[config.mk]
export PLATFORM = ihp-sg13g2
export DESIGN_NAME = nto1_rr_muxer
export DESIGN_NICKNAME = d
export VERILOG_FILES = /design/src/rtl/nto1_rr_muxer.sv
export SDC_FILE = /design/constraint.sdc
export NUM_CORES = 1
export LEC_CHECK = 0
export BUFFER_PORTS_ARGS = -buffer_cell sg13g2_buf_2
export CORE_AREA = 22 22 85 88
export DETAILED_ROUTE_END_ITERATION = 12
export DIE_AREA = 0 0 107 110
export GPL_TIMING_DRIVEN = 1
export PLACE_DENSITY = 0.82
export SETUP_SLACK_MARGIN = 0.1
export SYNTH_ARGS = -nofsm -noshare
export SYNTH_HDL_FRONTEND = slang
export SYNTH_SLANG_ARGS = --single-unit
[constraint.sdc]
create_clock -name clock -period 3.2 [get_ports clock]
set_clock_uncertainty 0.15 [all_clocks]
set_input_delay 0.96 -clock clock [delete_from_list [all_inputs] [get_ports clock]]
set_output_delay 0.96 -clock clock [all_outputs]
set_load 0.01 [all_outputs]
[src/rtl/nto1_rr_muxer.sv]
// nto1_rr_muxer: N-to-1 multiplexer with a registered output stage and
// valid/ready handshakes on both sides. The channel moved into the output
// register is chosen either round-robin (mode=0) or by the select input b
// (mode=1). The round-robin pointer is exported on dbg_ptr for observation.
//
// Handshake rule (both sides): a word moves across an interface on a rising
// clock edge exactly when valid and ready are both 1 in the preceding cycle.
// A producer keeps valid and data stable until it sees ready; ready may be
// asserted without valid and is never allowed to depend on it combinationally
// beyond the grant decision of the channel it is offered to.
module nto1_rr_muxer #(
  parameter int N  = 4,
  parameter int W  = 8,
  parameter int SW = 2
) (
  input  logic           clock,
  input  logic           reset,
  input  logic [N*W-1:0] x,
  input  logic [N-1:0]   x_valid,
  output logic [N-1:0]   x_ready,
  input  logic           mode,
  input  logic [SW-1:0]  b,
  output logic [W-1:0]   z,
  output logic           z_valid,
  input  logic           z_ready,
  output logic [SW-1:0]  z_sel,
  output logic [SW-1:0]  dbg_ptr
);

  // Round-robin pointer: channel with the highest priority next cycle.
  logic [SW-1:0] ptr;

  logic          load;
  logic          xfer;
  logic          rr_found;
  logic [SW-1:0] rr_idx;
  logic          fx_found;
  logic [SW-1:0] fx_idx;
  logic          grant_exists;
  logic [SW-1:0] grant_idx;
  logic [W-1:0]  grant_word;

  // (base + off) mod N for off in 0..N; keeps indices inside 0..N-1 even
  // when N is not a power of two.
  function automatic logic [SW-1:0] wrap_add(input logic [SW-1:0] base, input int off);
    int s;
    s = int'(base) + off;
    if (s >= N) s = s - N;
    return SW'(s);
  endfunction

  // Output register can accept a new word when empty or draining this cycle.
  assign load = ~z_valid | z_ready;

  // Round-robin scan: offsets visited from far to near so the nearest valid
  // channel to ptr (offset 0 first) is the one left in rr_idx.
  always_comb begin
    rr_found = 1'b0;
    rr_idx   = '0;
    for (int k = N - 1; k >= 0; k--) begin
      if (x_valid[wrap_add(ptr, k)]) begin
        rr_found = 1'b1;
        rr_idx   = wrap_add(ptr, k);
      end
    end
  end

  // Fixed select: only an in-range b with a valid word yields a grant.
  always_comb begin
    fx_found = 1'b0;
    fx_idx   = b;
    for (int i = 0; i < N; i++) begin
      if ((b == SW'(i)) && x_valid[i]) fx_found = 1'b1;
    end
  end

  assign grant_exists = mode ? fx_found : rr_found;
  assign grant_idx    = mode ? fx_idx   : rr_idx;

  // A word is taken only when not in reset; reset discards everything.
  assign xfer = load & grant_exists & ~reset;

  // One-hot ready for the granted channel and its data word.
  always_comb begin
    x_ready    = '0;
    grant_word = '0;
    for (int i = 0; i < N; i++) begin
      if (grant_idx == SW'(i)) begin
        x_ready[i] = xfer;
        grant_word = x[i*W +: W];
      end
    end
  end

  // Output register and round-robin pointer update.
  always_ff @(posedge clock) begin
    if (reset) begin
      z       <= '0;
      z_valid <= 1'b0;
      z_sel   <= '0;
      ptr     <= '0;
    end else if (load) begin
      if (xfer) begin
        z       <= grant_word;
        z_sel   <= grant_idx;
        z_valid <= 1'b1;
        if (!mode) ptr <= wrap_add(grant_idx, 1);
      end else begin
        // Nothing to load: mark empty, keep stale data and source index.
        z_valid <= 1'b0;
      end
    end
  end

  assign dbg_ptr = ptr;

endmodule
# Word-level counts from Yosys, hierarchy flattened
# Index checks and enable logic that the tools add are counted.
# classes
n_addsub	9
magnitude_cmp	9
n_eq_ne	6
mux	36
n_bitwise	6
n_reduce_logical	8
# ops
op	count
$mux W8	4
$mux W2	10
$mux W1	18
$ge A3 B3 Y1 const B	4
$lt A2 B3 Y1 const B	4
$sub A2 B1 Y2 const B	5
$bmux W1 S2	4
$eq A2 B2 Y1 const B	4
$add A2 B1 Y3 const B	2
$add A2 B2 Y3 const B	2
$eq A2 B1 Y1 const B	2
$logic_and A1 B1 Y1	4
$logic_not A2 Y1	2
$ge A2 B3 Y1 const B	1
$not A1 Y1	3
$reduce_and A3 Y1	1
$and A1 B1 Y1	2
$reduce_and A2 Y1	1
$or A1 B1 Y1	1
# word_totals
register_bits	13
inputBits	42
out_inout_bits	17
wordCells	78

# Depth between registers and ports, before layout
# Gate-level depths: netlist of run 1.
# depth
depth_word	15
mapped_depth	9
mapped_depth_nobuf	6

# Least setup slack after synthesis of run 1
# Ideal clock, no wire load.
# synth_timing
path_kind	input -> output
startpoint	in x_valid[2]
endpoint	out x_ready[0]
arrival_time_ns	1.679
required_time_ns	2.090
setup_slack_ns	0.411
stages	7
path_buffers	2
cell_sequence	buf_8 -> mux4_1 -> a21oi_1 -> nor2_1 -> buf_4 -> nand2b_1 -> nor2_1
# synth_via
elab_chain_len	10
elab_cells_between_ends	25
classes_between	mux: 21; bitwise: 2; reduce/logical: 2
# synth_lines
element	line	text
start: declaration	19	input logic [N-1:0] x_valid,
$bmux W1 S2	61	if (x_valid[wrap_add(ptr, k)]) begin
$mux W1 (implied by the code)	61	
$mux W1 (4 in series)	61	
$mux W1	77	assign grant_exists = mode ? fx_found : rr_found;
$and A1 B1 Y1 (2 in series)	81	assign xfer = load & grant_exists & ~reset;
$mux W1 (*)	88	if (grant_idx == SW'(i)) begin
end: declaration	20	output logic [N-1:0] x_ready,
# Every way passes the cells marked *; elsewhere a longest branch is shown, timed or not. The select of a mux whose other input is x is not followed.

# Worst setup path in the final report of run 1
# layout_timing
startpoint	in x_valid[2]
endpoint	out x_ready[2]
# The elaborated chain is that of the path after synthesis.

==> flow_summary.json, run 1 <==
{
  "layout.cells.non_filler": 186,
  "grt_overflow_total": 0,
  "cp.required_ns": 2.09,
  "num_rows": 17,
  "dr.pass1.iters": 4,
  "slew_headroom_pct": 88.7,
  "critPathLaunchType": "input pin",
  "n_fill_cell": 225,
  "ys_seq_elements": 13,
  "fin_area_um2": 2490,
  "critPathSlowestCell": "nor2b_2",
  "wirelength_um": 5010,
  "drc": 0,
  "core_area_um2": 4040,
  "reg2reg_setup_slack_ns": 1.21,
  "synth_cell_types": 27,
  "syn2layout_area_growth_pct": 31.0,
  "drtIter0Drc": 77,
  "post_drt_wl_per_cell_um": 26.9,
  "cts-root-buf": "buf_2",
  "final_nets": 229,
  "synth_area_per_cell_um2": 17.9,
  "outcome": "complete, no violations",
  "setup_violations": 0,
  "holdCritStartpoint": "z_sel[0]$_SDFFE_PP0P_",
  "crit_fanout": 7,
  "initial_core_util_pct": 47.0,
  "cp_num_buf_inv": 4,
  "worst_slack_ns": 0.156,
  "ys_seq_area_share_pct": 33.5,
  "critical-path-max-stage-delay_ns": 0.15,
  "use_metal2_pct": 16.5,
  "metal4_usage_pct": 0,
  "ir_drop_mv": 0.813,
  "clk_pin_slew_ns": 0.08,
  "dp_hpwl_um": 4300,
  "drv_fanout": 0,
  "synthesis.area_um2": 1900,
  "cts-buffers-inserted": 3,
  "cts_tree": "built",
  "path_class": "input pin to primary output",
  "crit_arrival_ns": 1.93,
  "clock_latency_ns": 0.17,
  "crit_path_start": "x_valid[2]",
  "metal3_usage_pct": 7.48,
  "grt-busiest-layer": "Metal2",
  "yosysWarningCount": 1,
  "syn-instance-count": 106,
  "cts_buffer_depth": 2,
  "grt_max_degree": 9,
  "drive_gt1_share_pct": 34.4,
  "finalHoldViolations": 0,
  "post_dp_cell_area_um2": 2440,
  "grt_pass1_vias": 984,
  "period_share_pct": 95.1,
  "antennaDiodeCount": 0,
  "fp.dieW_um": 107,
  "die_area_um2": 11800,
  "postLayoutCoreUtil_pct": 61.6,
  "ctsHoldBuffers": 0,
  "htreeDepth": 1,
  "antenna_found_initial": 0,
  "min_path_type": "flop to flop",
  "crit_chain": "buf_2, buf_1, nor2b_2, a21oi_2, a21oi_2, a22oi_1, buf_1, nor2_1, buf_2",
  "rr_startpoint": "dbg_ptr[1]$_SDFFE_PP0P_",
  "ant_nets": 0,
  "grt_pass1_wl_um": 7190,
  "cellLeakagePower_uw": 0.111,
  "portBuffers": 58,
  "cap_viol_max_count": 0,
  "dieHeight_um": 110,
  "fin_setup_tns_ns": 0,
  "grt_usage_pct": 5.73,
  "crit_path_end_kind": "primary output",
  "dpl_worst_slack_ns": 0.220,
  "tightest_slew_ns": 0.284,
  "vias_per_cell": 5.37,
  "power.density_nw_per_um2": 171,
  "nWellTaps": 0,
  "cpLargestDelayFamily": "buffers and inverters",
  "ios": 59,
  "max_freq_mhz": 329,
  "period_needed_ns": 3.04,
  "gp_congestion": 0.564,
  "cts.sinks": 13,
  "place_inst": 180,
  "vias": 998,
  "rsz0062_at_grt": "no",
  "slew_violations": 0
}
==> flip-flops by register name, summed over array words and instances, names as in the netlist <==
register  count
z             8
dbg_ptr       2
z_sel         2
z_valid       1
==> cell usage in the layout (no fill, tap or decap) <==
master and n:
nor4_1 1, a21o_1 1, xnor2_1 1, nor2b_2 1, nor2_1 8, or2_1 1
mux2_1 8, buf_1 13, nand2_1 5, nand3b_1 1, a22oi_1 1, nor3_1 2
mux4_1 9, a21oi_1 8, o21ai_1 8, buf_2 61, dfrbpq_1 13, a21oi_2 2
tiehi 13, nand2b_1 8, inv_1 7, a221oi_1 2, nor2b_1 10, and3_1 1
nand3_1 1
==> synth_stat cells (all sizes together) <==
cell type	count	area share, %
dfrbpq	13	34
nor2b	11	5.4
a21oi	10	5.3
mux4	9	18
mux2	8	7.6
nand2b	8	3.8
nor2	8	3.1
o21ai	8	3.8
buf	6	7.2
inv	6	1.7
nand2	5	1.9
a221oi	2	1.5
nor3	2	0.96
a21o	1	0.67
a22oi	1	0.57
and3	1	0.67
dlygate4sd2	1	0.76
nand3	1	0.48
nand3b	1	0.67
nor4	1	0.57
or2	1	0.48
tiehi	1	0.38
xnor2	1	0.76
==> layer usage <==
layer,wire length (µm),part of all wire [%]
Metal5,0,0
Metal4,194,3.9
Metal3,1800,36
Metal2,3020,60
==> report_power, final <==
group / switching, µW / internal (µW)
combinational: 53.4 / 73.0
sequential: 5.95 / 240
clock: 34.2 / 19.9
==> cell type report <==
cell class                      count  area [µm²]  area share, %
Timing Repair Buffer               71         621           24.9
Tie cell                           13        94.3           3.79
Clock buffer                        3        27.2           1.09
Multi-Input combinational cell     79        1070           43.1
Clock inverter                      1        5.44          0.219
Inverter                            6        32.7           1.31
Sequential cell                    13         637           25.6
==> worst paths after layout <==
kind	to	cells past startpoint
setup / recovery	x_ready[2]	9
hold reg to reg	z_sel[0]$_SDFFE_PP0P_	2
hold / removal	z_sel[0]$_SDFFE_PP0P_	2
setup reg to reg	z[5]$_SDFFE_PP0P_	9
==> worst register-to-register path, stage by stage (launching register included) <==
cell and delay [ns]:
dfrbpq_1 0.20, buf_1 0.15, inv_1 0.08, a21oi_2 0.09, a21oi_2 0.07, a22oi_1 0.19, buf_1 0.25, buf_1 0.28
mux4_1 0.30, mux2_1 0.12
==> through the flow <==
stage               hold WS, ns  power [µW]
floorplan                 0.161         337
global placement          0.152         372
detailed placement        0.153         377
CTS                       0.176         428
global route              0.193         444
finish                    0.175         427
==> cells by family (layout without fill, tap and decap cells) <==
family / after synthesis / count (layout) / share of synthesized area, %
other cells: 1 / 13 / 0.382
xor+xnor: 1 / 1 / 0.764
simple gates: 39 / 39 / 18.1
compound gates: 22 / 22 / 11.9
flops: 13 / 13 / 33.5
buf+inv: 13 / 81 / 9.65
mux: 17 / 17 / 25.7
==> timing repair <==
item                       4_1_cts  5_1_grt
setup endpoints to repair        0        1
setup buffers                    0        2
gates resized for setup          0        0
Note: power is estimated with default switching activity, not from simulation.
==> run 2, diff against run 1 <==
--- a/config.mk
+++ b/config.mk
@@ -6,12 +6,11 @@
 export NUM_CORES = 1
 export LEC_CHECK = 0
 export BUFFER_PORTS_ARGS = -buffer_cell sg13g2_buf_2
-export CORE_AREA = 22 22 85 88
+export CORE_MARGIN = 22
+export CORE_UTILIZATION = 43
 export DETAILED_ROUTE_END_ITERATION = 12
-export DIE_AREA = 0 0 107 110
 export GPL_TIMING_DRIVEN = 1
-export PLACE_DENSITY = 0.82
-export SETUP_SLACK_MARGIN = 0.1
+export PLACE_DENSITY = 0.77
 export SYNTH_ARGS = -nofsm -noshare
 export SYNTH_HDL_FRONTEND = slang
 export SYNTH_SLANG_ARGS = --single-unit
==> constraint.sdc (replaced) <==
create_clock -name clock -period 2.7 [get_ports clock]
set_clock_uncertainty 0.15 [all_clocks]
set_input_delay 0.81 -clock clock [delete_from_list [all_inputs] [get_ports clock]]
set_output_delay 0.81 -clock clock [all_outputs]
set_load 0.01 [all_outputs]
==> run 2 against run 1 <==
  * Total power grew 18%
  * Final cell count did not move
  * Flip-flop and latch count stayed put
  * Critical path type unchanged
  * Combinational power is 18% higher
  * Register-to-register slack lost 0.32 ns
  * Routed wire length is 4.3% lower
  * Sequential share of layout area barely moved
  * Largest power group unchanged
  * First-iteration DRC count grew 7.8%
  * Non-clock buffer count unchanged
==> flow_summary.json, run 2 (same netlist as run 1, synthesis figures left out) <==
{
  "outcome": "complete, no violations",
  "ir_drop_mv": 1.82,
  "hold_depth": 2,
  "num_rows": 17,
  "reg2reg_setup_slack_ns": 0.89,
  "wirelength_um": 4790,
  "slew_violations": 0,
  "mostFrequentLayoutCell": "buf_2",
  "cts-buffers-inserted": 3,
  "dieHeight_um": 110,
  "cp.required_ns": 1.74,
  "crit_fanout": 7,
  "portBuffers": 58,
  "die_area_um2": 12200,
  "power.density_nw_per_um2": 203,
  "drive_gt1_share_pct": 34.9,
  "antenna_found_initial": 0,
  "drv_fanout": 0,
  "crit_arrival_ns": 1.59,
  "initial_core_util_pct": 44.6,
  "grt_pass1_wl_um": 7030,
  "rr_startpoint": "dbg_ptr[1]$_SDFFE_PP0P_",
  "gp_congestion": 0.571,
  "largest-register": "z",
  "final_nets": 229,
  "n_fill_cell": 242,
  "period_share_pct": 94.4,
  "cts.sinks": 13,
  "drtIter0Drc": 83,
  "grt_pass1_vias": 971,
  "core_area_um2": 4260,
  "cap_viol_max_count": 0,
  "grt_usage_pct": 5.34,
  "fp.dieW_um": 110,
  "setup_violations": 0,
  "cts_buffer_depth": 2,
  "ios": 59,
  "metal4_wirelength_um": 128,
  "grt_max_degree": 9,
  "holdCritStartpoint": "z_sel[0]$_SDFFE_PP0P_",
  "postLayoutCoreUtil_pct": 58.6,
  "nWellTaps": 0,
  "antennaDiodeCount": 0,
  "cts_tree": "built",
  "dp_hpwl_um": 4240,
  "rsz0062_at_grt": "no",
  "wl_metal2_um": 3150,
  "largest_register_ff_count": 8,
  "htreeDepth": 1,
  "finalHoldViolations": 0,
  "cellLeakagePower_uw": 0.122,
  "max_freq_mhz": 392,
  "crit_path_start": "x_valid[1]",
  "period_needed_ns": 2.55,
  "reg2reg_depth": 9,
  "slew_headroom_pct": 88.1,
  "crit_path_end_kind": "primary output",
  "cts-root-buf": "buf_2",
  "ant_nets": 0,
  "vias_per_cell": 5.51,
  "syn2layout_area_growth_pct": 31.2,
  "path_class": "input pin to primary output",
  "mostFrequentLayoutCells": "buf_2, dfrbpq_1, tiehi, buf_1, nor2b_1",
  "vias": 1024,
  "post_drt_wl_per_cell_um": 25.8,
  "metal3WireLength_um": 1520,
  "fin_hold_ws_ns": 0.181,
  "grt_overflow_total": 0,
  "power.total_uw": 506,
  "seqCellArea_um2": 637,
  "min_path_type": "flop to flop",
  "tightest_slew_ns": 0.299,
  "critPathLaunchType": "input pin",
  "clock_latency_ns": 0.17,
  "dr.pass1.iters": 4,
  "fin_setup_tns_ns": 0,
  "clk_pin_slew_ns": 0.08,
  "drc": 0,
  "multi_input_area_um2": 1080
}
[run 2: cell types whose count changed in the layout (fill, tap and decap cells not counted)]
| cell | before | now |
|---|---|---|
| nand2_1 | 5 | 4 |
| nand2_2 | 0 | 1 |
[run 2: final timing paths]
| check | endpoint |
|---|---|
| hold reg to reg | z_sel[0]$_SDFFE_PP0P_ |
| hold / removal | z_sel[0]$_SDFFE_PP0P_ |
| setup / recovery | x_ready[3] |
| setup reg to reg | z[5]$_SDFFE_PP0P_ |
[run 2: per-stage QoR]
step                area, µm²  setup slack, ns  std cells
detailed placement       2450           0.0936        181
floorplan                1990            0.211        118
global route             2490           0.0203        186
finish                   2490            0.150        186
global placement         2450            0.142        181
CTS                      2480           0.0903        185
[run 2: cell type report]
cell class                 count  area share [%]
inverter                       6            1.31
timing repair buffer          71            24.9
tie                           13            3.78
clock inverter                 1           0.218
sequential                    13            25.5
clock buffer                   3            1.09
multi-input combinational     79            43.2
[run 2: timing repair]
action                     4_1_cts  5_1_grt
setup buffers                    0        1
setup endpoints to repair        0        1
resized for setup                0        1
hold buffers                     0        0
[run 2: per-layer routing]
metal	vias to the layer above	GRT usage, %	part of all wire (%)
Metal1	543	-	-
Metal2	451	16.9	66
Metal3	30	5.99	32
Metal4	0	0	2.7
Metal5	-	0	0
[run 2: worst max-delay path, stage by stage]
cell     delay, ns
buf_2         0.09
buf_1         0.10
o21ai_1       0.10
o21ai_1       0.07
nor2_1        0.14
nand2_2       0.10
nor2_1        0.07
buf_2         0.10
[run 2: power breakdown]
part | internal, µW | switching (µW) | total (µW)
clock network | 23.5 | 40.9 | 64.5
registers | 285 | 7.18 | 292
logic | 86.7 | 62.3 | 149
total | 395 | 110 | 506
==> run 3, diff against run 2 <==
--- a/config.mk
+++ b/config.mk
@@ -6,11 +6,11 @@
 export NUM_CORES = 1
 export LEC_CHECK = 0
 export BUFFER_PORTS_ARGS = -buffer_cell sg13g2_buf_2
-export CORE_MARGIN = 22
-export CORE_UTILIZATION = 43
+export CORE_AREA = 22 22 85 88
 export DETAILED_ROUTE_END_ITERATION = 12
+export DIE_AREA = 0 0 107 110
 export GPL_TIMING_DRIVEN = 1
-export PLACE_DENSITY = 0.77
+export PLACE_DENSITY = 0.82
 export SYNTH_ARGS = -nofsm -noshare
 export SYNTH_HDL_FRONTEND = slang
 export SYNTH_SLANG_ARGS = --single-unit
==> constraint.sdc (replaced) <==
create_clock -name clock -period 3.3 [get_ports clock]
set_clock_uncertainty 0.15 [all_clocks]
set_input_delay 0.99 -clock clock [delete_from_list [all_inputs] [get_ports clock]]
set_output_delay 0.99 -clock clock [all_outputs]
set_load 0.01 [all_outputs]
==> run 3 against run 2 <==
  * Critical path depth unchanged
  * Utilization increased by 2.7 points
  * Hold slack got worse by 0.0059 ns
  * Clock power decreased by 19%
  * Register-to-register slack improved by 0.40 ns
  * Sequential power decreased by 18%
  * Clock-buffer cell count unchanged
  * Setup slack improved by 0.094 ns
  * Largest power group unchanged
==> flow_summary.json, run 3 (same netlist as run 1, synthesis figures left out) <==
{
  "crit_top_cell": "nor2_1",
  "comb_power_share_pct": 29.5,
  "cts-buffers-inserted": 3,
  "dieHeight_um": 110,
  "critPathLaunchType": "input pin",
  "cts_tree": "built",
  "p_clk_share_pct": 12.7,
  "core_area_um2": 4040,
  "cts_buffer_depth": 2,
  "post_dp_cell_area_um2": 2440,
  "antenna_found_initial": 0,
  "cts.sinks": 13,
  "nWellTaps": 0,
  "syn2layout_area_growth_pct": 30.3,
  "ctsHoldBuffers": 0,
  "crit_fanout": 4,
  "dr.pass1.iters": 4,
  "grt_max_degree": 9,
  "num_rows": 17,
  "wl_metal2_um": 2980,
  "critPathSlowestCell": "nor4_1",
  "power.total_uw": 413,
  "vias_per_cell": 5.45,
  "metal4_wirelength_um": 157,
  "slew_headroom_pct": 89.1,
  "crit_chain": "buf_2, nor4_1, nor2_1, a21oi_1, nor2_1, nand2b_1, nor2_1, buf_2",
  "finalHoldViolations": 0,
  "outcome": "complete, no violations",
  "die_area_um2": 11800,
  "drc": 0,
  "multi_input_area_um2": 1070,
  "fin_area_um2": 2470,
  "period_needed_ns": 3.06,
  "ant_nets": 0,
  "crit_arrival_ns": 1.92,
  "mostFrequentLayoutCells": "buf_2, dfrbpq_1, tiehi, buf_1, nor2b_1",
  "initial_core_util_pct": 47.0,
  "crit_path_end_kind": "primary output",
  "rsz0062_at_grt": "no",
  "critical-path-max-stage-delay_ns": 0.24,
  "drv_fanout": 0,
  "ios": 59,
  "p_int_uw": 322,
  "largest-register": "z",
  "wirelength_um": 4890,
  "post_drt_wl_per_cell_um": 26.6,
  "switchingPower_uw": 90.6,
  "grt_usage_pct": 5.67,
  "clock_latency_ns": 0.17,
  "portBuffers": 58,
  "fin_hold_ws_ns": 0.175,
  "fp.dieW_um": 107,
  "ctsResizeCount": 0,
  "clk_pin_slew_ns": 0.08,
  "seqPwrFrac_pct": 57.9,
  "mostFrequentLayoutCell": "buf_2",
  "dp_hpwl_um": 4250,
  "cp.required_ns": 2.16,
  "antennaDiodeCount": 0,
  "grt_overflow_total": 0,
  "setup_violations": 0,
  "ir_drop_mv": 1.03,
  "metal3WireLength_um": 1750,
  "seqCellArea_um2": 637,
  "period_share_pct": 92.6,
  "layout.cells.non_filler": 184,
  "cellLeakagePower_uw": 0.114,
  "final_nets": 227,
  "cts_setup_buffers": 0,
  "tightest_slew_ns": 0.273,
  "cap_viol_max_count": 0,
  "grt_pass1_wl_um": 7130,
  "place_inst": 180,
  "grt_pass1_vias": 1010,
  "drtIter0Drc": 71,
  "sw_frac_of_total_pct": 21.9,
  "slew_violations": 0,
  "htreeDepth": 1,
  "fin_setup_tns_ns": 0,
  "cts-root-buf": "buf_2",
  "gp_congestion": 0.564,
  "drive_gt1_share_pct": 34.8,
  "power.density_nw_per_um2": 167,
  "vias": 1002,
  "path_class": "input pin to primary output",
  "n_fill_cell": 212,
  "largest_register_ff_count": 8,
  "max_freq_mhz": 327,
  "min_path_type": "flop to flop"
}
==> run 3: cell count changes in the layout (fill, tap and decap cells not counted) <==
cell / delta
nand2_1: +1
nand2_2: -1
buf_1: -2
==> run 3: layout make-up <==
class	instances	area share, %
Inverter	6	1.32
Timing Repair Buffer	69	24.5
Clock buffer	3	1.10
Multi-Input combinational cell	79	43.3
Clock inverter	1	0.220
Sequential cell	13	25.7
Tie cell	13	3.81
==> run 3: final timing paths <==
path	from	endpoint	slack, ns	depth (start not counted)
hold reg to reg	z_sel[0]$_SDFFE_PP0P_	z_sel[0]$_SDFFE_PP0P_	0.17	2
hold / removal	z_sel[0]$_SDFFE_PP0P_	z_sel[0]$_SDFFE_PP0P_	0.17	2
setup / recovery	x_valid[2]	x_ready[0]	0.24	8
setup reg to reg	dbg_ptr[1]$_SDFFE_PP0P_	z[0]$_SDFFE_PP0P_	1.29	9
==> run 3: critical path, delay by kind of cell <==
kind | cells | cell delay [ns]
AO/OA/AOI/OAI | 1 | 0.18
buffers and inverters | 2 | 0.17
AND/OR/NAND/NOR | 5 | 0.58
==> run 3: power by group through the flow <==
stage	combinational (µW)	sequential, µW	clock [µW]
final	122	239	52.4
after global routing	131	240	58.6
after CTS	122	239	53.6
after detailed placement	122	244	0
after global placement	117	243	0
after floorplan	80.1	247	0
==> run 3: metrics by stage <==
step,setup slack [ns],utilization [%]
2_1_floorplan,0.451,-
3_3_place_gp,0.315,60.4
3_5_place_dp,0.258,60.4
4_1_cts,0.256,61.2
5_1_grt,0.120,61.2
6_report,0.244,61.2
==> run 3: routing by layer <==
| layer | vias to the layer above | track usage (%) | share of wire (%) |
|---|---|---|---|
| Metal5 | - | 0 | 0 |
| Metal4 | 0 | 0.204 | 3.2 |
| Metal3 | 39 | 7.17 | 36 |
| Metal2 | 424 | 16.4 | 61 |
| Metal1 | 539 | - | - |
